--- src/rtl/bdd_mem_pkg.sv ---
// Shared defaults and request type for the BDD node-store memory path.
package bdd_mem_pkg;

  localparam int unsigned ADDR_WIDTH_DEF = 6;
  localparam int unsigned DATA_WIDTH_DEF = 8;
  localparam int unsigned RSP_DEPTH_DEF  = 4;
  localparam int unsigned CNT_WIDTH_DEF  = 16;

  typedef struct packed {
    logic                      write;
    logic [ADDR_WIDTH_DEF-1:0] addr;
    logic [DATA_WIDTH_DEF-1:0] data;
  } mem_req_t;

endpackage

--- src/rtl/rsp_fifo.sv ---
// Synchronous FIFO with arbitrary depth, occupancy count and synchronous active-high reset.
module rsp_fifo #(
  parameter int unsigned DEPTH = 4,
  parameter int unsigned WIDTH = 8
) (
  input  logic                         i_clk,
  input  logic                         i_rst,
  input  logic                         i_push,
  input  logic [WIDTH-1:0]             i_data,
  input  logic                         i_pop,
  output logic [WIDTH-1:0]             o_data,
  output logic [$clog2(DEPTH+1)-1:0]   o_count,
  output logic                         o_full,
  output logic                         o_empty
);

  localparam int unsigned CW = $clog2(DEPTH + 1);
  localparam int unsigned PW = (DEPTH > 1) ? $clog2(DEPTH) : 1;

  logic [WIDTH-1:0] r_mem [DEPTH];
  logic [PW-1:0]    r_wr_ptr;
  logic [PW-1:0]    r_rd_ptr;
  logic [CW-1:0]    r_count;
  logic             w_push;
  logic             w_pop;

  // Wrap explicitly so non-power-of-two depths work.
  function automatic logic [PW-1:0] next_ptr(input logic [PW-1:0] ptr);
    return (ptr == PW'(DEPTH - 1)) ? '0 : ptr + 1'b1;
  endfunction

  assign o_full  = (r_count == CW'(DEPTH));
  assign o_empty = (r_count == '0);
  assign w_push  = i_push & ~o_full;
  assign w_pop   = i_pop & ~o_empty;
  assign o_count = r_count;
  assign o_data  = r_mem[r_rd_ptr];

  always_ff @(posedge i_clk) begin
    if (i_rst) begin
      r_wr_ptr <= '0;
      r_rd_ptr <= '0;
      r_count  <= '0;
    end else begin
      if (w_push) r_wr_ptr <= next_ptr(r_wr_ptr);
      if (w_pop)  r_rd_ptr <= next_ptr(r_rd_ptr);
      case ({w_push, w_pop})
        2'b10:   r_count <= r_count + 1'b1;
        2'b01:   r_count <= r_count - 1'b1;
        default: r_count <= r_count;
      endcase
    end
  end

  always_ff @(posedge i_clk) begin
    if (w_push) begin
      r_mem[r_wr_ptr] <= i_data;
    end
  end

endmodule

--- src/rtl/sram_req_ctrl.sv ---
// Valid/ready request front-end for the node-store SRAM with credit-protected read response FIFO.
module sram_req_ctrl
  import bdd_mem_pkg::*;
#(
  parameter int unsigned ADDR_WIDTH = ADDR_WIDTH_DEF,
  parameter int unsigned DATA_WIDTH = DATA_WIDTH_DEF,
  parameter int unsigned RSP_DEPTH  = RSP_DEPTH_DEF,
  parameter int unsigned CNT_WIDTH  = CNT_WIDTH_DEF
) (
  input  logic                  i_clk,
  input  logic                  i_rst,
  input  logic                  i_req_valid,
  output logic                  o_req_ready,
  input  logic                  i_req_write,
  input  logic [ADDR_WIDTH-1:0] i_req_addr,
  input  logic [DATA_WIDTH-1:0] i_req_data,
  output logic                  o_rsp_valid,
  input  logic                  i_rsp_ready,
  output logic [DATA_WIDTH-1:0] o_rsp_data,
  output logic [ADDR_WIDTH-1:0] o_mem_addr,
  output logic                  o_mem_write,
  output logic [DATA_WIDTH-1:0] o_mem_data,
  input  logic [DATA_WIDTH-1:0] i_mem_rdata,
  output logic [CNT_WIDTH-1:0]  o_rd_count,
  output logic [CNT_WIDTH-1:0]  o_wr_count
);

  localparam int unsigned CW = $clog2(RSP_DEPTH + 1);

  logic                 r_rd_pending;
  logic [CNT_WIDTH-1:0] r_rd_count;
  logic [CNT_WIDTH-1:0] r_wr_count;
  logic [CW-1:0]        w_fifo_count;
  logic                 w_fifo_full;
  logic                 w_fifo_empty;
  logic [CW:0]          w_credit_used;
  logic                 w_accept;
  logic                 w_pop;

  // Credits cover both buffered data and the read still in the SRAM pipeline.
  assign w_credit_used = {1'b0, w_fifo_count} + (CW + 1)'(r_rd_pending);
  assign o_req_ready   = ~i_rst & ~w_fifo_full & (w_credit_used < (CW + 1)'(RSP_DEPTH));
  assign w_accept      = i_req_valid & o_req_ready;

  assign o_mem_addr  = i_req_addr;
  assign o_mem_data  = i_req_data;
  assign o_mem_write = w_accept & i_req_write;

  assign o_rsp_valid = ~i_rst & ~w_fifo_empty;
  assign w_pop       = o_rsp_valid & i_rsp_ready;
  assign o_rd_count  = r_rd_count;
  assign o_wr_count  = r_wr_count;

  rsp_fifo #(
    .DEPTH (RSP_DEPTH),
    .WIDTH (DATA_WIDTH)
  ) u_rsp_fifo (
    .i_clk   (i_clk),
    .i_rst   (i_rst),
    .i_push  (r_rd_pending),
    .i_data  (i_mem_rdata),
    .i_pop   (w_pop),
    .o_data  (o_rsp_data),
    .o_count (w_fifo_count),
    .o_full  (w_fifo_full),
    .o_empty (w_fifo_empty)
  );

  always_ff @(posedge i_clk) begin
    if (i_rst) begin
      r_rd_pending <= 1'b0;
      r_rd_count   <= '0;
      r_wr_count   <= '0;
    end else begin
      r_rd_pending <= w_accept & ~i_req_write;
      if (w_accept & ~i_req_write) r_rd_count <= r_rd_count + 1'b1;
      if (w_accept & i_req_write)  r_wr_count <= r_wr_count + 1'b1;
    end
  end

endmodule

--- config.mk ---
export PLATFORM = asap7
export DESIGN_NAME = sram_req_ctrl
export DESIGN_NICKNAME = d
export VERILOG_FILES = /design/src/rtl/bdd_mem_pkg.sv /design/src/rtl/rsp_fifo.sv /design/src/rtl/sram_req_ctrl.sv
export SDC_FILE = /design/constraint.sdc
export NUM_CORES = 1
export LEC_CHECK = 0
export ABC_AREA = 1
export BUFFER_PORTS_ARGS = -buffer_cell BUFx4_ASAP7_75t_R
export CAP_MARGIN = 30
export CELL_PAD_IN_SITES_DETAIL_PLACEMENT = 0
export CELL_PAD_IN_SITES_GLOBAL_PLACEMENT = 1
export CORE_ASPECT_RATIO = 0.75
export CORE_MARGIN = 1
export CORE_UTILIZATION = 30
export CORNER = TC
export CTS_CLUSTER_SIZE = 25
export DETAILED_ROUTE_END_ITERATION = 10
export GPL_ROUTABILITY_DRIVEN = 1
export PLACE_DENSITY = 0.67
export SETUP_SLACK_MARGIN = 2.0
export SKIP_LAST_GASP = 1
export SYNTH_ARGS = -nofsm -noshare
export SYNTH_HDL_FRONTEND = slang
export SYNTH_HIERARCHICAL = 1
export SYNTH_MINIMUM_KEEP_SIZE = 0
export SYNTH_SLANG_ARGS = --single-unit
--- constraint.sdc ---
# times in ps, capacitances in fF
create_clock -name i_clk -period 295 [get_ports i_clk]
set_input_delay 59 -clock i_clk [delete_from_list [all_inputs] [get_ports i_clk]]
set_output_delay 59 -clock i_clk [all_outputs]
set_load 5 [all_outputs]
--- asap7_excerpts/config.mk ---
# Some lines of asap7/config.mk
# The design's config.mk overrides what is set with ?=.
export DONT_USE_CELLS          = *x1p*_ASAP7* *xp*_ASAP7*
export DONT_USE_CELLS          += SDF* ICG*
export IO_PLACER_H             ?= M4
export IO_PLACER_V             ?= M5
export MIN_ROUTING_LAYER       ?= M2
export MIN_CLK_ROUTING_LAYER   ?= M4
export MAX_ROUTING_LAYER       ?= M7
--- asap7_excerpts/tech.lef ---
# Some lines of asap7/lef/asap7_tech_1x_201209.lef
LAYER M1
  TYPE ROUTING ;
  DIRECTION VERTICAL ;
  PITCH 0.036 ;
  WIDTH 0.018 ;
END M1
LAYER M2
  TYPE ROUTING ;
  DIRECTION HORIZONTAL ;
  WIDTH 0.018 ;
  PITCH 0.045 0.036 ;
END M2
LAYER M3
  TYPE ROUTING ;
  DIRECTION VERTICAL ;
  PITCH 0.036 ;
  WIDTH 0.018 ;
END M3
LAYER M4
  TYPE ROUTING ;
  DIRECTION HORIZONTAL ;
  PITCH 0.048 ;
  WIDTH 0.024 ;
END M4
LAYER M5
  TYPE ROUTING ;
  DIRECTION VERTICAL ;
  PITCH 0.048 ;
  WIDTH 0.024 ;
END M5
LAYER M6
  TYPE ROUTING ;
  DIRECTION HORIZONTAL ;
  PITCH 0.064 ;
  WIDTH 0.032 ;
END M6
LAYER M7
  TYPE ROUTING ;
  DIRECTION VERTICAL ;
  PITCH 0.064 ;
  WIDTH 0.032 ;
  TYPE ROUTING ;
  DIRECTION VERTICAL ;
END M7
# Some lines of asap7/lef/asap7sc7p5t_28_R_1x_220121a.lef
SITE asap7sc7p5t
  CLASS CORE ;
  SIZE 0.054 BY 0.270 ;
END asap7sc7p5t
--- asap7_excerpts/setRC.tcl ---
# Some lines of asap7/setRC.tcl
# kohm/um and fF/um, for estimates until the routed wires are extracted.
set_layer_rc -layer M2 -resistance 4.62311E-02 -capacitance 1.84542E-01
set_layer_rc -layer M3 -resistance 3.63251E-02 -capacitance 1.53955E-01
set_layer_rc -layer M4 -resistance 2.03083E-02 -capacitance 1.89434E-01
set_layer_rc -layer M5 -resistance 1.93005E-02 -capacitance 1.71593E-01
set_layer_rc -layer M6 -resistance 1.18619E-02 -capacitance 1.76146E-01
set_layer_rc -layer M7 -resistance 1.25311E-02 -capacitance 1.47030E-01
set_wire_rc -signal -resistance 3.23151E-02 -capacitance 1.73323E-01
set_wire_rc -clock -resistance 5.13971E-02 -capacitance 1.44549E-01
--- asap7_excerpts/cells.lib ---
/* An excerpt, not the whole library; the values are those that the flow read. Cells: for some kinds
   of gate, the type with the most instances after synthesis of the first run. It also covers part
   of the worst setup path after synthesis of the first run. Some of that path's arcs have their
   delay table, with only the index points near the path's slews and loads. Where several tables fit
   an arc's edges, the slowest sets its delay; tables that set no delay on this path are left out.
   Further tables are examples, with their first few index points only. Units and nominal
   conditions, the same in each file, are given once. Everything else is left out. */
/* asap7/lib/NLDM/asap7sc7p5t_AO_RVT_TT_nldm_211120.lib.gz */
library (asap7sc7p5t_AO_RVT_TT_nldm_211120) {
  delay_model : table_lookup;
  capacitive_load_unit (1,ff);
  leakage_power_unit : "1pW";
  time_unit : "1ps";
  voltage_unit : "1V";
  nom_temperature : 25;
  nom_voltage : 0.7;
  operating_conditions (PVT_0P7V_25C) {
    process : 1;
    temperature : 25;
    voltage : 0.7;
  }
  lu_table_template (delay_template_7x7_x1) {
    variable_1 : input_net_transition;
    variable_2 : total_output_net_capacitance;
  }
  cell (AOI21x1_ASAP7_75t_R) {
    area : 0.11664;
    pin (Y) {
      direction : output;
      function : "(!A1 * !B) + (!A2 * !B)";
      timing () {
        related_pin : "B";
        timing_sense : negative_unate;
        timing_type : combinational;
        when : "(A1 * !A2)";
        cell_rise (delay_template_7x7_x1) {
          index_1 ("20, 40, 80");
          index_2 ("0.36, 0.72, 1.44");
          values ( \
            "13.0771, 14.8806, 17.9231", \
            "16.8376, 19.17, 23.2923", \
            "21.7051, 24.8988, 30.3837" \
          );
        }
      }
    }
    pin (A1) {
      direction : input;
      capacitance : 1.11252;
    }
    pin (A2) {
      direction : input;
      capacitance : 0.963289;
    }
    pin (B) {
      direction : input;
      capacitance : 1.13437;
    }
  }
}
/* asap7/lib/NLDM/asap7sc7p5t_INVBUF_RVT_TT_nldm_220122.lib.gz */
library (asap7sc7p5t_INVBUF_RVT_TT_nldm_211120) {
  lu_table_template (delay_template_7x7_x1) {
    variable_1 : input_net_transition;
    variable_2 : total_output_net_capacitance;
  }
  cell (INVx2_ASAP7_75t_R) {
    area : 0.05832;
    pin (Y) {
      direction : output;
      function : "!A";
      timing () {
        related_pin : "A";
        timing_sense : negative_unate;
        timing_type : combinational;
        cell_rise (delay_template_7x7_x1) {
          index_1 ("40, 80, 160");
          index_2 ("5.76, 11.52");
          values ( \
            "27.8112, 39.6002", \
            "38.1003, 53.869", \
            "52.263, 74.0819" \
          );
        }
      }
    }
    pin (A) {
      direction : input;
      capacitance : 1.19281;
    }
  }
}
/* asap7/lib/NLDM/asap7sc7p5t_SEQ_RVT_TT_nldm_220123.lib */
library (asap7sc7p5t_SEQ_RVT_TT_nldm_220123) {
  lu_table_template (delay_template_7x7) {
    variable_1 : input_net_transition;
    variable_2 : total_output_net_capacitance;
  }
  power_lut_template (passive_power_template_7x1) {
    variable_1 : input_transition_time;
  }
  cell (DFFHQNx1_ASAP7_75t_R) {
    area : 0.2916;
    leakage_power () {
      value : 229.737;
    }
    pin (QN) {
      direction : output;
      function : "IQN";
      timing () {
        related_pin : "CLK";
        timing_sense : non_unate;
        timing_type : rising_edge;
        cell_fall (delay_template_7x7) {
          index_1 ("5, 10");
          index_2 ("1.44, 2.88, 5.76, 11.52");
          values ( \
            "50.6291, 58.9449, 71.3712, 92.0028", \
            "52.3665, 60.6831, 73.1098, 93.7363" \
          );
        }
      }
    }
    pin (CLK) {
      direction : input;
      capacitance : 0.474736;
      internal_power () {
        when : "(!D * !QN)";
        fall_power (passive_power_template_7x1) {
          index_1 ("5, 10, 20");
          values ( \
            "0.573837, 0.570405, 0.564506" \
          );
        }
      }
    }
    pin (D) {
      direction : input;
      capacitance : 0.558822;
    }
    ff (IQN,IQNN) {
      clocked_on : "CLK";
      next_state : "!D";
    }
  }
}
/* asap7/lib/NLDM/asap7sc7p5t_SIMPLE_RVT_TT_nldm_211120.lib.gz */
library (asap7sc7p5t_SIMPLE_RVT_TT_nldm_211120) {
  lu_table_template (delay_template_7x7_x1) {
    variable_1 : input_net_transition;
    variable_2 : total_output_net_capacitance;
  }
  power_lut_template (power_template_7x7_x1) {
    variable_1 : input_transition_time;
    variable_2 : total_output_net_capacitance;
  }
  cell (NAND2x1_ASAP7_75t_R) {
    area : 0.08748;
    leakage_power () {
      value : 91.2355;
    }
    pin (Y) {
      direction : output;
      function : "(!A) + (!B)";
      internal_power () {
        related_pin : "B";
        rise_power (power_template_7x7_x1) {
          index_1 ("5, 10, 20");
          index_2 ("0.72, 1.44, 2.88");
          values ( \
            "0.193895, 0.201608, 0.207855", \
            "0.186267, 0.19231, 0.1993", \
            "0.178721, 0.183319, 0.190284" \
          );
        }
      }
    }
    pin (A) {
      direction : input;
      capacitance : 0.990183;
    }
    pin (B) {
      direction : input;
      capacitance : 0.990331;
    }
  }
  cell (NOR2x1_ASAP7_75t_R) {
    area : 0.08748;
    leakage_power () {
      value : 82.0628;
    }
    pin (Y) {
      direction : output;
      function : "(!A * !B)";
      timing () {
        related_pin : "B";
        timing_sense : negative_unate;
        timing_type : combinational;
        cell_rise (delay_template_7x7_x1) {
          index_1 ("10, 20, 40");
          index_2 ("2.88, 5.76, 11.52");
          values ( \
            "18.3724, 29.6078, 52.0548", \
            "21.623, 32.8967, 55.2697", \
            "27.8606, 39.4473, 61.8779" \
          );
        }
      }
    }
    pin (A) {
      direction : input;
      capacitance : 1.00136;
    }
    pin (B) {
      direction : input;
      capacitance : 1.01718;
    }
  }
}
== Yosys cells after proc, flatten, opt, wreduce, memory -nomap -nowiden ==
Memories as Yosys holds them, arrays and structs flattened. A register that Yosys moved wholly into a read port is not among the register bits.
Cells that the tools add are included.
W data, S select, Z words.

* Bits in registers: 40
* Bits in writable memories: 32
* Input bits: 27
* Output and inout port bits: 57
* Memories: 1

* $add $sub $neg: 7
* Order comparisons: 1
* Equality and inequality tests: 5
* Mux-type cells: 7
* Bitwise operators: 13
* Reduce and logical (&&, ||, !) cells: 2

{| class="wikitable"
|+ Memories
! name !! depth !! bits a word !! rd ports !! clocked after memory_dff !! write ports !! RTL line !! RTL
|-
| u_rsp_fifo.r_mem || 4 || 8 || 1 || 1 || 1 || rsp_fifo.sv:20 || <nowiki>logic [WIDTH-1:0] r_mem [DEPTH];</nowiki>
|}

{| class="wikitable"
|+ Operators by type and width
! cell !! number
|-
| $add A16 B1 Y16 const B || 2
|-
| $and A1 B1 Y1 || 9
|-
| $mux W2 || 4
|-
| $eq A2 B2 Y1 const B || 3
|-
| $pmux W3 S2 || 1
|-
| $add A2 B1 Y2 const B || 2
|-
| $add A3 B1 Y4 || 1
|-
| $lt A4 B3 Y1 const B || 1
|-
| $not A1 Y1 || 4
|-
| $add A3 B1 Y3 const B || 1
|-
| $eq A3 B3 Y1 const B || 1
|-
| $logic_not A3 Y1 || 1
|-
| $sub A3 B1 Y3 const B || 1
|-
| $eq A2 B1 Y1 const B || 1
|-
| $mux W1 || 2
|-
| $reduce_bool A2 Y1 || 1
|}

== Longest topological paths before layout ==
Gate-level depths: netlist of the first run.

* Depth in word-level cells: 7
* Depth in mapped cells: 10

== By module ==
The synthesis of the first run kept the hierarchy.

{| class="wikitable"
|+ By module, submodules not included
! module !! times used !! cells each !! area each (um^2)
|-
| sram_req_ctrl || 1 || 307 || 36.027
|-
| rsp_fifo || 1 || 205 || 27.892
|}

== Worst setup path after synthesis of the first run ==
Ideal clock, no wire load.

* Kind: register to register
* Start: reg u_rsp_fifo.r_count[2] (netlist: u_rsp_fifo/o_count[2])
* End: reg u_rsp_fifo.r_count[1] (netlist: u_rsp_fifo/o_count[1])
* Arrival: 275.3 ps
* Required time: 274.1 ps
* Setup slack: -1.2 ps
* Stages on the path, launching flop included: 9
* Path buffers: 0
* Clock period less this slack: 296.2 ps
* Path through: DFFHQNx1 INVx2 NOR2x1 NOR2x1 AND2x2 OAI21x1 XOR2x2 OAI21x1 AOI21x1

* Word-level cells in the longest chain between the ends: 7
* Elaborated cells on any way between the ends: 12
* Those cells by class: 3 x eq/ne; 1 x mux; 6 x bitwise; 2 x reduce/logical

{| class="wikitable"
|+ Ends and longest elaborated chain
! element !! RTL line !! RTL
|-
| start, declared || rsp_fifo.sv:23 || <nowiki>logic [CW-1:0] r_count;</nowiki>
|-
| start signal, assigned || rsp_fifo.sv:48 || <nowiki>2'b10: r_count <= r_count + 1'b1;</nowiki>
|-
| start signal, assigned || rsp_fifo.sv:49 || <nowiki>2'b01: r_count <= r_count - 1'b1;</nowiki>
|-
| start signal, assigned || rsp_fifo.sv:50 || <nowiki>default: r_count <= r_count;</nowiki>
|-
| $logic_not A3 Y1 * || rsp_fifo.sv:33 || <nowiki>assign o_empty = (r_count == '0);</nowiki>
|-
| net w_fifo_empty || sram_req_ctrl.sv:35 || <nowiki>logic w_fifo_empty;</nowiki>
|-
| $not A1 Y1 * || sram_req_ctrl.sv:49 || <nowiki>assign o_rsp_valid = ~i_rst & ~w_fifo_empty;</nowiki>
|-
| $and A1 B1 Y1 * || sram_req_ctrl.sv:49 ||
|-
| net o_rsp_valid || sram_req_ctrl.sv:17 || <nowiki>output logic o_rsp_valid,</nowiki>
|-
| $and A1 B1 Y1 * || sram_req_ctrl.sv:50 || <nowiki>assign w_pop = o_rsp_valid & i_rsp_ready;</nowiki>
|-
| net w_pop || sram_req_ctrl.sv:38 || <nowiki>logic w_pop;</nowiki>
|-
| $and A1 B1 Y1 * || rsp_fifo.sv:35 || <nowiki>assign w_pop = i_pop & ~o_empty;</nowiki>
|-
| $eq A2 B1 Y1 / $eq A2 B2 Y1 (equally long branches) || rsp_fifo.sv:47 || <nowiki>case ({w_push, w_pop})</nowiki>
|-
| $pmux W3 S2 / $reduce_bool A2 Y1 (equally long branches) || -- ||
|}

The timed path passes the listed nets; every way through them passes the cells marked *.
A chain may end at the register's enable or synchronous reset.

== Final worst setup path of the first run ==
* Start: reg u_rsp_fifo.r_count[0] (netlist: u_rsp_fifo/o_count[0])
* End: out o_req_ready

* Word-level cells in the longest chain between the ends: 4
* Elaborated cells on any way between the ends: 6
* Those cells by class: 1 x add/sub; 1 x order compare; 1 x eq/ne; 3 x bitwise

{| class="wikitable"
|+ Ends and longest elaborated chain
! element !! RTL line !! RTL
|-
| branches (longest 3 deep; another with $add A3 B1 Y4) || -- ||
|-
| $and A1 B1 Y1 * || sram_req_ctrl.sv:42 || <nowiki>assign o_req_ready = ~i_rst & ~w_fifo_full & (w_credit_used < (CW + 1)'(RSP_DEPTH));</nowiki>
|-
| end, declared || sram_req_ctrl.sv:13 || <nowiki>output logic o_req_ready,</nowiki>
|}

Every way passes the cells marked *.

== The excerpt's cells in the synthesized netlist of the first run ==
{| class="wikitable"
|+ Instances and area
! cell !! number !! area of all instances (um^2)
|-
| NAND2x1 || 98 || 8.573
|-
| DFFHQNx1 || 74 || 21.578
|-
| NOR2x1 || 55 || 4.811
|-
| AOI21x1 || 43 || 5.016
|-
| INVx2 || 7 || 0.408
|-
| types not in the excerpt (20) || 235 || 23.532
|-
| all cells || 512 || 63.919
|}

== Cell delays on the worst setup path before layout of the first run ==
Ideal clock, no wire load.

* Kind: register to register
* Clock arrival at the launching flip-flop: 0.0 ps

{| class="wikitable"
|+ Arc by arc
! cell !! timing arc !! edge in and out !! slew at the input (ps) !! fanout !! output load (fF) !! cell delay (ps) !! output arrival (ps)
|-
| DFFHQNx1 || CLK -> QN || rise -> fall || 0.0 || 4 || 4.40 || 63.8 || 63.8
|-
| INVx2 || A -> Y || fall -> rise || 44.6 || 6 || 5.95 || 29.4 || 93.2
|-
| NOR2x1 || A -> Y || rise -> fall || 35.2 || 1 || 1.01 || 18.5 || 111.7
|-
| NOR2x1 || B -> Y || fall -> rise || 18.4 || 2 || 5.53 || 31.5 || 143.2
|-
| AND2x2 || B -> Y || rise -> rise || 52.6 || 2 || 1.87 || 32.4 || 175.6
|-
| OAI21x1 || B -> Y || rise -> fall || 14.8 || 7 || 5.93 || 26.4 || 202.0
|-
| XOR2x2 || B -> Y || fall -> rise || 43.1 || 3 || 2.50 || 47.1 || 249.1
|-
| OAI21x1 || A2 -> Y || rise -> fall || 18.0 || 1 || 1.13 || 12.1 || 261.2
|-
| AOI21x1 || B -> Y || fall -> rise || 20.4 || 1 || 0.56 || 14.1 || 275.3
|}

* Arrival: 275.3 ps
* Required time: 274.1 ps
* Setup slack: -1.2 ps

==> results of run 1 <==
==> state kept, by name (all words and copies together), names as in the netlist, named ones only <==
signal               count
o_rd_count              16
u_rsp_fifo/o_count       3
r_rd_pending             1
u_rsp_fifo/r_wr_ptr      2
o_wr_count              16
u_rsp_fifo/r_mem        32
u_rsp_fifo/r_rd_ptr      2
==> per-stage QoR <==
step	setup TNS (ps)	hold slack [ps]	cell area, µm²	cells
finish	-175	23.1	73.5	667
global route	-398	17.3	73.5	667
CTS	-224	20.1	73.4	665
detailed placement	0	64.6	69.4	637
global placement	0	65.1	69.4	637
floorplan	0	63.3	64.0	512
==> how the worst max path moves through the flow <==
stage / startpoint / end / slack (ps) / cells after the start
6_report: u_rsp_fifo/o_count[0] / o_req_ready / -20 / 4
5_1_grt: u_rsp_fifo/o_count[0] / o_mem_write / -33 / 6
4_1_cts: u_rsp_fifo/o_count[0] / o_mem_write / -24 / 6
3_5_place_dp: u_rsp_fifo/o_count[0] / o_wr_count[7] / 16 / 8
3_3_place_gp: u_rsp_fifo/o_count[0] / o_wr_count[7] / 17 / 8
2_1_floorplan: u_rsp_fifo/o_count[2] / u_rsp_fifo/o_count[1] / 8 / 8
==> cells in the final DEF (no fill, tap or decap) <==
cell type,n
BUFx3,25
OR3x1,5
INVx1,42
AOI22x1,2
NAND2x1,98
NOR3x1,4
NAND3x2,2
AND2x2,9
INVx2,9
INVx8,1
INVx6,2
BUFx24,2
AND3x1,6
AO21x1,37
NOR2x1,53
NOR2x2,10
BUFx4,62
INVx3,3
NAND3x1,4
NAND2x2,5
DFFHQNx1,74
BUFx6f,4
AOI21x1,43
CKINVDCx5p33,1
OAI21x1,21
XOR2x2,13
OA21x2,38
==> final cells by class <==
type                    count  area [µm²]  area share
inverters                  53        2.51      0.0341
well taps                  92        2.68      0.0365
clock inverters             5       0.773      0.0105
multi-input cells         350        36.0       0.489
clock buffers              11        1.79      0.0244
flip-flops and latches     74        21.6       0.294
repair buffers             82        8.18       0.111
==> cells by family (layout without fill, tap and decap cells) <==
family,count (synthesis),count (layout),synth area share
AOI/OAI and AO/OA,141,141,0.233
xor gates and xnor gates,13,13,0.0326
buffers and inverters,88,151,0.102
DFF,74,74,0.338
and+or+nand+nor,196,196,0.296
==> synth_stat cells (all sizes together) <==
| master | number |
|---|---|
| AND2 | 9 |
| AND3 | 6 |
| AO21 | 37 |
| AOI21 | 43 |
| AOI22 | 2 |
| BUF | 35 |
| DFFHQN | 74 |
| INV | 53 |
| NAND2 | 103 |
| NAND3 | 6 |
| NOR2 | 63 |
| NOR3 | 4 |
| OA21 | 38 |
| OAI21 | 21 |
| OR3 | 5 |
| XOR2 | 13 |
==> power by group <==
part	internal [mW]	switching (mW)
sequential	0.334	0.0171
clock	0.134	0.129
combinational	0.0724	0.0651
==> repair_timing <==
| item | 4_1_cts | 5_1_grt |
|---|---|---|
| setup buffers | 12 | 3 |
| endpoints found under the setup margin | 11 | 37 |
| hold endpoints to repair | 0 | 0 |
| gates resized for setup | 12 | 0 |
| pin swaps | 4 | 1 |
==> worst max-delay path, stage by stage, from the launching register on <==
cell      delay (ps)
DFFHQNx1          73
INVx1             33
NAND3x2           29
AND2x2            26
BUFx4             29
==> metal layers <==
metal | global-route usage | up-vias | share of wire
M3 | 0.107 | 132 | 0.46
M4 | 0.0224 | 50 | 0.066
M6 | 0.00136 | 0 | 0.00082
M7 | 0 | - | 0
M5 | 0.0149 | 12 | 0.030
M2 | 0.127 | 2221 | 0.44
M1 | - | 1729 | -
==> run_results.csv, run 1 <==
group,metric,value,unit
synthesis,ys_types,25,
grt,grt_pass1_wl,1.97,mm
final_layout,n_fill_cell,999,
cts,htreeDepth,3,
detailed_routing,vias,4144,
sta,finClkSkew,5.28,ps
floorplan,row_count,46,
final_layout,nNetsFinal,597,
pwr,power.density,10200,nW/µm²
sta,finalMaxSlewViolations,0,
floorplan,die_area,276,µm²
cts,cts.path.max_buffers,2,
pwr,vdd_ir_drop_max,2.83,mV
grt,grt_pass1_vias,4060,
min_path,hp-class,"input port to register",
sta,slew_headroom,0.717,
detailed_routing,drc,0,
grt,track_usage,0.0557,
synthesis,synthCells,512,
cts,clock_sinks,74,
cts,insertion_delay,65,ps
final_layout,n_antenna_cell,0,
run_status,violations,"negative setup slack",
grt,grt_max_degree,30,
floorplan,die_w,18.9,µm
cts,tritoncts,"done",
detailed_routing,drt_iter0_drc,72,
grt,grt_overflow_total,0,
synthesis,post_synth.cell_area_avg,0.125,µm²
floorplan,initial_core_util,0.306,
min_path,hold_start,"i_mem_rdata[5]",
detailed_routing,dr_wl_m4,80,µm
detailed_routing,wirelength_m2,538,µm
pwr,p_leak,69.6,nW
run_status,status,"finished with violations",
sta,period_needed,315,ps
synthesis,synth_top_area_frac,0.338,
detailed_routing,drt.antenna.violating_nets,0,
final_layout,syn_to_final_growth,15.0,%
synthesis,synth_top_cell_by_area,"DFFHQNx1",
critical_path,cp.required,236,ps
detailed_routing,wl_m3,558,µm
detailed_routing,routed_wl,1.22,mm
synthesis,ys_seq_area_frac,0.338,
sta,tightest_slew,90.7,ps
critical_path,rr_worst_depth,10,
synthesis,synth_area,63.9,µm²
placement,dpl.hpwl,875,µm
sta,finalCritPeriodShare,1.07,
critical_path,cp-start-kind,"register",
cts,ctsHoldBuffers,0,
critical_path,worst-r2r-setup-slack,2,ps
critical_path,crit_path_end_kind,"output port",
critical_path,timing.rr.start,"u_rsp_fifo/o_count[0]",
detailed_routing,drt-wirelength-per-cell,1.82,µm
floorplan,dieHeight,14.6,µm
synthesis,ys_ff_latch,74,
critical_path,crit_fanout,4,
sta,setup_viol_count_final,10,
min_path,min_delay_path_depth,2,
placement,gp_congestion,0.523,
run,drv_cap,0,
critical_path,reg2reg_to,"o_rd_count[15]",
synthesis,ys_warn_count,33,
min_path,hold_path_end,"u_rsp_fifo/r_mem[2][5]",
synthesis,synth_area_leaders,"DFFHQNx1, NAND2x1, AOI21x1",
critical_path,crit_type,"register to output port",
cts,clk_pin_slew,28,ps
placement,dp_slack,16.1,ps
synthesis,synth_fp_nets,539,
sta,max_freq,3.17,GHz
sta,worst_slack,-20.2,ps
sta,rsz0062_at_grt,"yes",
critical_path,crit_arrival,256,ps
cts,numCtsBuffers,9,
final_layout,final_util,0.352,
sta,timing.final.hold_violations,0,
detailed_routing,drt_first_pass_iters,2,
cts,clockRootBuffer,"BUFx4",
floorplan,io_pins,84,
detailed_routing,viasPerCell,6.21,
placement,io_buffers,55,
pwr,total_power,0.752,mW
final_layout,layout-drive-gt1-share,0.323,
floorplan,core,209,µm²
Note: power is estimated with default switching activity, not from simulation.
==> inputs of run 2 (changes only) <==
--- a/constraint.sdc
+++ b/constraint.sdc
@@ -4,2 +4,2 @@
 set_output_delay 59 -clock i_clk [all_outputs]
-set_load 5 [all_outputs]
+set_load 1 [all_outputs]
==> run_results.csv, run 2 (synthesis gave the netlist of run 1 again) <==
group,metric,value,unit
final_layout,syn_to_final_growth,17.2,%
critical_path,crit_fanout,4,
floorplan,die_area,276,µm²
cts,clock_sinks,74,
final_layout,final_cells,675,
final_layout,final_cell_area,74.9,µm²
final_layout,n_fill_cell,991,
placement,place_area,69.5,µm²
final_layout,final_common_cell,"NAND2x1",
critical_path,rr_worst_depth,8,
detailed_routing,viasPerCell,6.23,
cts,ctsHoldBuffers,0,
cts,clockRootBuffer,"BUFx4",
sta,slew_headroom,0.728,
critical_path,cp_top_family,"buffers and inverters",
detailed_routing,drt.antenna.violating_nets,0,
cts,tritoncts,"done",
floorplan,die_w,18.9,µm
critical_path,worst-r2r-setup-slack,9,ps
grt,use_m3,0.106,
final_layout,nNetsFinal,605,
floorplan,initial_core_util,0.306,
sta,final.setup.tns,-96.4,ps
sta,max_freq,3.24,GHz
floorplan,row_count,46,
placement,dp_cells,638,
cts,cts.path.max_buffers,2,
final_layout,n_antenna_cell,0,
final_layout,layout-drive-gt1-share,0.336,
critical_path,reg2reg_to,"u_rsp_fifo/r_mem[2][4]",
detailed_routing,drt_iter0_drc,45,
floorplan,core,209,µm²
floorplan,dieHeight,14.6,µm
critical_path,crit_buf_inv,3,
sta,tightest_slew,87.2,ps
critical_path,timing.rr.start,"u_rsp_fifo/o_count[1]",
placement,dpl.hpwl,872,µm
critical_path,crit_path_end,"o_rsp_data[5]",
sta,worst_slack,-13.8,ps
grt,grt_util_m4,0.0235,
placement,io_buffers,55,
final_layout,final_util,0.359,
run_status,status,"finished with violations",
run,drv_cap,0,
final_layout,top_register,"u_rsp_fifo/r_mem",
detailed_routing,drt-wirelength-per-cell,1.83,µm
cts,clk_pin_slew,28,ps
detailed_routing,vias,4208,
final_layout,final_cell_mix,"NAND2x1, DFFHQNx1, NOR2x1, BUFx4, AOI21x1",
critical_path,crit_arrival,250,ps
sta,finClkSkew,3.93,ps
detailed_routing,drt_first_pass_iters,3,
grt,track_usage,0.0570,
critical_path,cp.depth,6,
critical_path,critPathSlowestCell,"DFFHQNx1",
grt,grt_overflow_total,0,
critical_path,crit_type,"register to output port",
detailed_routing,routed_wl,1.23,mm
pwr,p_leak,72.5,nW
pwr,vdd_ir_drop_max,2.71,mV
critical_path,cp.required,236,ps
critical_path,crit_path_max_incr_delay,60,ps
grt,grt_pass1_vias,4136,
critical_path,crit_path_end_kind,"output port",
detailed_routing,drc,0,
cts,numCtsBuffers,9,
floorplan,io_pins,84,
placement,gp_congestion,0.525,
cts,insertion_delay,66,ps
pwr,total_power,0.743,mW
grt,grtUsagem2,0.133,
grt,busiest_layer,"M2",
sta,rsz0062_at_grt,"yes",
pwr,power.density,9920,nW/µm²
critical_path,path_cells,"BUFx6f, BUFx6f, AO21x1, AO21x1, NAND2x1, BUFx4f",
critical_path,cp-start-kind,"register",
sta,finalCritPeriodShare,1.05,
grt,grt_max_degree,17,
min_path,hp-class,"input port to register",
sta,setup_viol_count_final,9,
sta,period_needed,309,ps
sta,finalMaxSlewViolations,0,
final_layout,largest_reg_flops,32,
cts,htreeDepth,3,
run_status,violations,"negative setup slack",
grt,grt_pass1_wl,2.01,mm
sta,timing.final.hold_violations,0,
-- run 2: changes by cell type in the layout (fill, tap and decap cells not counted), sizes merged --
cell | before | now
BUF | 93 | 100
INV | 57 | 58
-- run 2: cell type report --
class                   instances  area (µm²)  share of cell area
clock buffers                  11        1.79              0.0239
clock inverters                 5       0.802              0.0107
inverters                      53        2.60              0.0347
multi-input cells             350        36.2               0.483
flip-flops and latches         74        21.6               0.288
well taps                      92        2.68              0.0358
repair buffers                 89        9.21               0.123
repair inverters                1      0.0583            0.000779
-- run 2: stage by stage --
step / hold slack [ps] / worst slack, ps
5_1_grt: 16.2 / -24.7
3_3_place_gp: 64.6 / 14.5
3_5_place_dp: 64.5 / 12.1
6_report: 22.6 / -13.8
2_1_floorplan: 63.3 / 22.1
4_1_cts: 19.6 / -18.2
-- run 2: worst min path at each step --
stage                      startpoint                     end  slack [ps]  cells after the start
4_1_cts                i_mem_rdata[3]  u_rsp_fifo/r_mem[2][3]          20                      2
5_1_grt                i_mem_rdata[1]  u_rsp_fifo/r_mem[1][1]          16                      2
3_3_place_gp   u_rsp_fifo/r_mem[3][2]  u_rsp_fifo/r_mem[3][2]          65                      2
2_1_floorplan  u_rsp_fifo/r_mem[3][0]  u_rsp_fifo/r_mem[3][0]          63                      2
3_5_place_dp   u_rsp_fifo/r_mem[3][3]  u_rsp_fifo/r_mem[3][3]          64                      2
6_report               i_mem_rdata[7]  u_rsp_fifo/r_mem[2][7]          23                      2
-- run 2: per-layer routing --
layer,wire length (µm),vias to the layer above
M5,33,6
M6,0,0
M4,88,58
M3,562,147
M1,-,1744
M2,549,2253
M7,0,-
-- run 2: what timing repair did --
action                                  4_1_cts  5_1_grt
resized for setup                            25       12
pin swaps                                    21       13
endpoints found under the setup margin       10       12
gates cloned                                  1        0
setup buffers                                13        7
endpoints found under the hold margin         0        0
-- run 2: where the power goes --
| part | switching (mW) | total, mW | internal [mW] |
|---|---|---|---|
| Sequential | 0.0164 | 0.350 | 0.334 |
| Clock | 0.128 | 0.263 | 0.135 |
| Combinational | 0.0542 | 0.130 | 0.0755 |
| Total | 0.199 | 0.743 | 0.544 |
==> inputs of run 3 (changes only) <==
BUFFER_PORTS_ARGS = default   (was -buffer_cell BUFx4_ASAP7_75t_R)
DONT_BUFFER_PORTS = 1   (was default)
PLACE_DENSITY = 0.62   (was 0.67)
==> run_results.csv, run 3 (synthesis gave the netlist of run 1 again) <==
group,metric,value,unit
run_status,status,"finished with violations",
run_status,violations,"negative setup slack",
sta,finClkSkew,4.52,ps
sta,worst_slack,-19.6,ps
pwr,p_leak,59.6,nW
detailed_routing,viasPerCell,6.46,
sta,final.setup.tns,-19.6,ps
critical_path,critPathSlowestCell,"DFFHQNx1",
floorplan,dieHeight,14.6,µm
detailed_routing,vias,4007,
pwr,power_switching,0.180,mW
cts,clockRootBuffer,"BUFx4",
sta,timing.final.hold_violations,0,
final_layout,largest_reg_flops,32,
run,drv_cap,0,
placement,gp_congestion,0.511,
min_path,hp-class,"input port to register",
floorplan,die_w,18.9,µm
sta,max_freq,3.18,GHz
critical_path,crit_arrival,256,ps
pwr,comb_power_share,0.145,
detailed_routing,drt-wirelength-per-cell,1.91,µm
detailed_routing,drt.antenna.violating_nets,0,
floorplan,initial_core_util,0.306,
pwr,p_int,0.532,mW
final_layout,layout-drive-gt1-share,0.258,
pwr,switching_share,0.253,
critical_path,timing.rr.start,"u_rsp_fifo/o_count[0]",
sta,period_needed,315,ps
critical_path,critical_path.startpoint,"u_rsp_fifo/o_count[0]",
pwr,power.density,10400,nW/µm²
detailed_routing,routed_wl,1.18,mm
grt,track_usage,0.0543,
critical_path,cp.required,236,ps
cts,clock_sinks,74,
final_layout,nNetsFinal,550,
grt,grt_pass1_wl,1.89,mm
critical_path,crit_path_end_kind,"output port",
placement,dpl.hpwl,845,µm
cts,cts.path.max_buffers,2,
critical_path,crit_type,"register to output port",
floorplan,core,209,µm²
sta,rsz0062_at_grt,"yes",
detailed_routing,drt_iter0_drc,56,
final_layout,final_common_cell,"NAND2x1",
sta,finalMaxSlewViolations,0,
detailed_routing,drt_first_pass_iters,3,
final_layout,syn_to_final_growth,6.84,%
sta,holdWs,9.16,ps
final_layout,n_antenna_cell,0,
min_path,hold_start,"i_req_write",
grt,grt_max_degree,24,
cts,numCtsBuffers,9,
placement,place_area,63.9,µm²
final_layout,final_cell_area,68.3,µm²
pwr,seqPwrFrac,0.493,
floorplan,io_pins,84,
cts,insertion_delay,65,ps
sta,setup_viol_count_final,1,
sta,tightest_slew,164,ps
placement,io_buffers,0,
critical_path,crit_path_max_incr_delay,73,ps
floorplan,die_area,276,µm²
critical_path,cp-start-kind,"register",
final_layout,top_register,"u_rsp_fifo/r_mem",
pwr,p_clk_frac,0.362,
grt,grt_pass1_vias,3752,
grt,grt_overflow_total,0,
final_layout,n_fill_cell,980,
sta,slew_headroom,0.488,
critical_path,path_cells,"NAND2x2, NOR2x1, NOR3x1, NAND3x2, NOR2x2, BUFx6f",
cts,clk_pin_slew,25,ps
cts,tritoncts,"done",
detailed_routing,drc,0,
final_layout,final_cell_mix,"NAND2x1, DFFHQNx1, NOR2x1",
cts,htreeDepth,3,
critical_path,crit_fanout,6,
floorplan,row_count,46,
sta,finalCritPeriodShare,1.07,
pwr,vdd_ir_drop_max,2.60,mV
run 3: worst max-delay path, delay by kind of cell, from the launching register on:
family	cells	cell delay (ps)
buffers and inverters	1	22
flip-flops	1	73
AND/OR/NAND/NOR	5	94
run 3: worst paths after layout:
path / to / cells after the start / slack, ps
hold / removal: r_rd_pending / 2 / 9
setup reg to reg: o_rd_count[0] / 9 / 14
setup / recovery: o_mem_write / 6 / -20
hold reg to reg: u_rsp_fifo/r_mem[3][6] / 2 / 64
run 3: power groups by stage:
stage	Sequential [mW]	Clock, mW	Combinational [mW]
2_1_floorplan	0.363	0	0.0951
3_5_place_dp	0.364	0	0.0933
5_1_grt	0.352	0.270	0.109
3_3_place_gp	0.364	0	0.0928
4_1_cts	0.351	0.261	0.104
6_report	0.351	0.257	0.103
run 3: layout make-up:
class,instances,area [µm²],share of cell area
Clock buffer,14,2.08,0.0305
Clock inverter,2,0.423,0.00619
Inverter,53,2.49,0.0365
Multi-Input combinational cell,350,35.9,0.525
Sequential cell,74,21.6,0.316
Tap cell,92,2.68,0.0393
Timing Repair Buffer,35,3.18,0.0465
run 3: per-layer routing:
layer,track usage,vias to the layer above,wire [µm]
M1,-,1635,-
M2,0.117,2159,506
M3,0.104,150,537
M4,0.0322,59,106
M5,0.0114,4,33
M6,0.000453,0,0
M7,0,-,0
run 3: repair_timing:
action	CTS	global route
pin swaps	4	3
gates cloned	1	0
hold buffers	11	0
resized for setup	3	5
hold endpoints to repair	56	0
setup buffers	5	5
setup endpoints to repair	10	14
run 3: per-stage QoR:
| stage | cells | setup WS (ps) | util | power (mW) |
|---|---|---|---|---|
| finish | 620 | -19.6 | 0.327 | 0.711 |
| global route | 620 | -31.4 | 0.327 | 0.731 |
| CTS | 615 | -24.3 | 0.325 | 0.716 |
| detailed placement | 582 | 17.8 | 0.306 | 0.457 |
| global placement | 582 | 20.9 | 0.306 | 0.456 |
| floorplan | 512 | 22.1 | - | 0.458 |
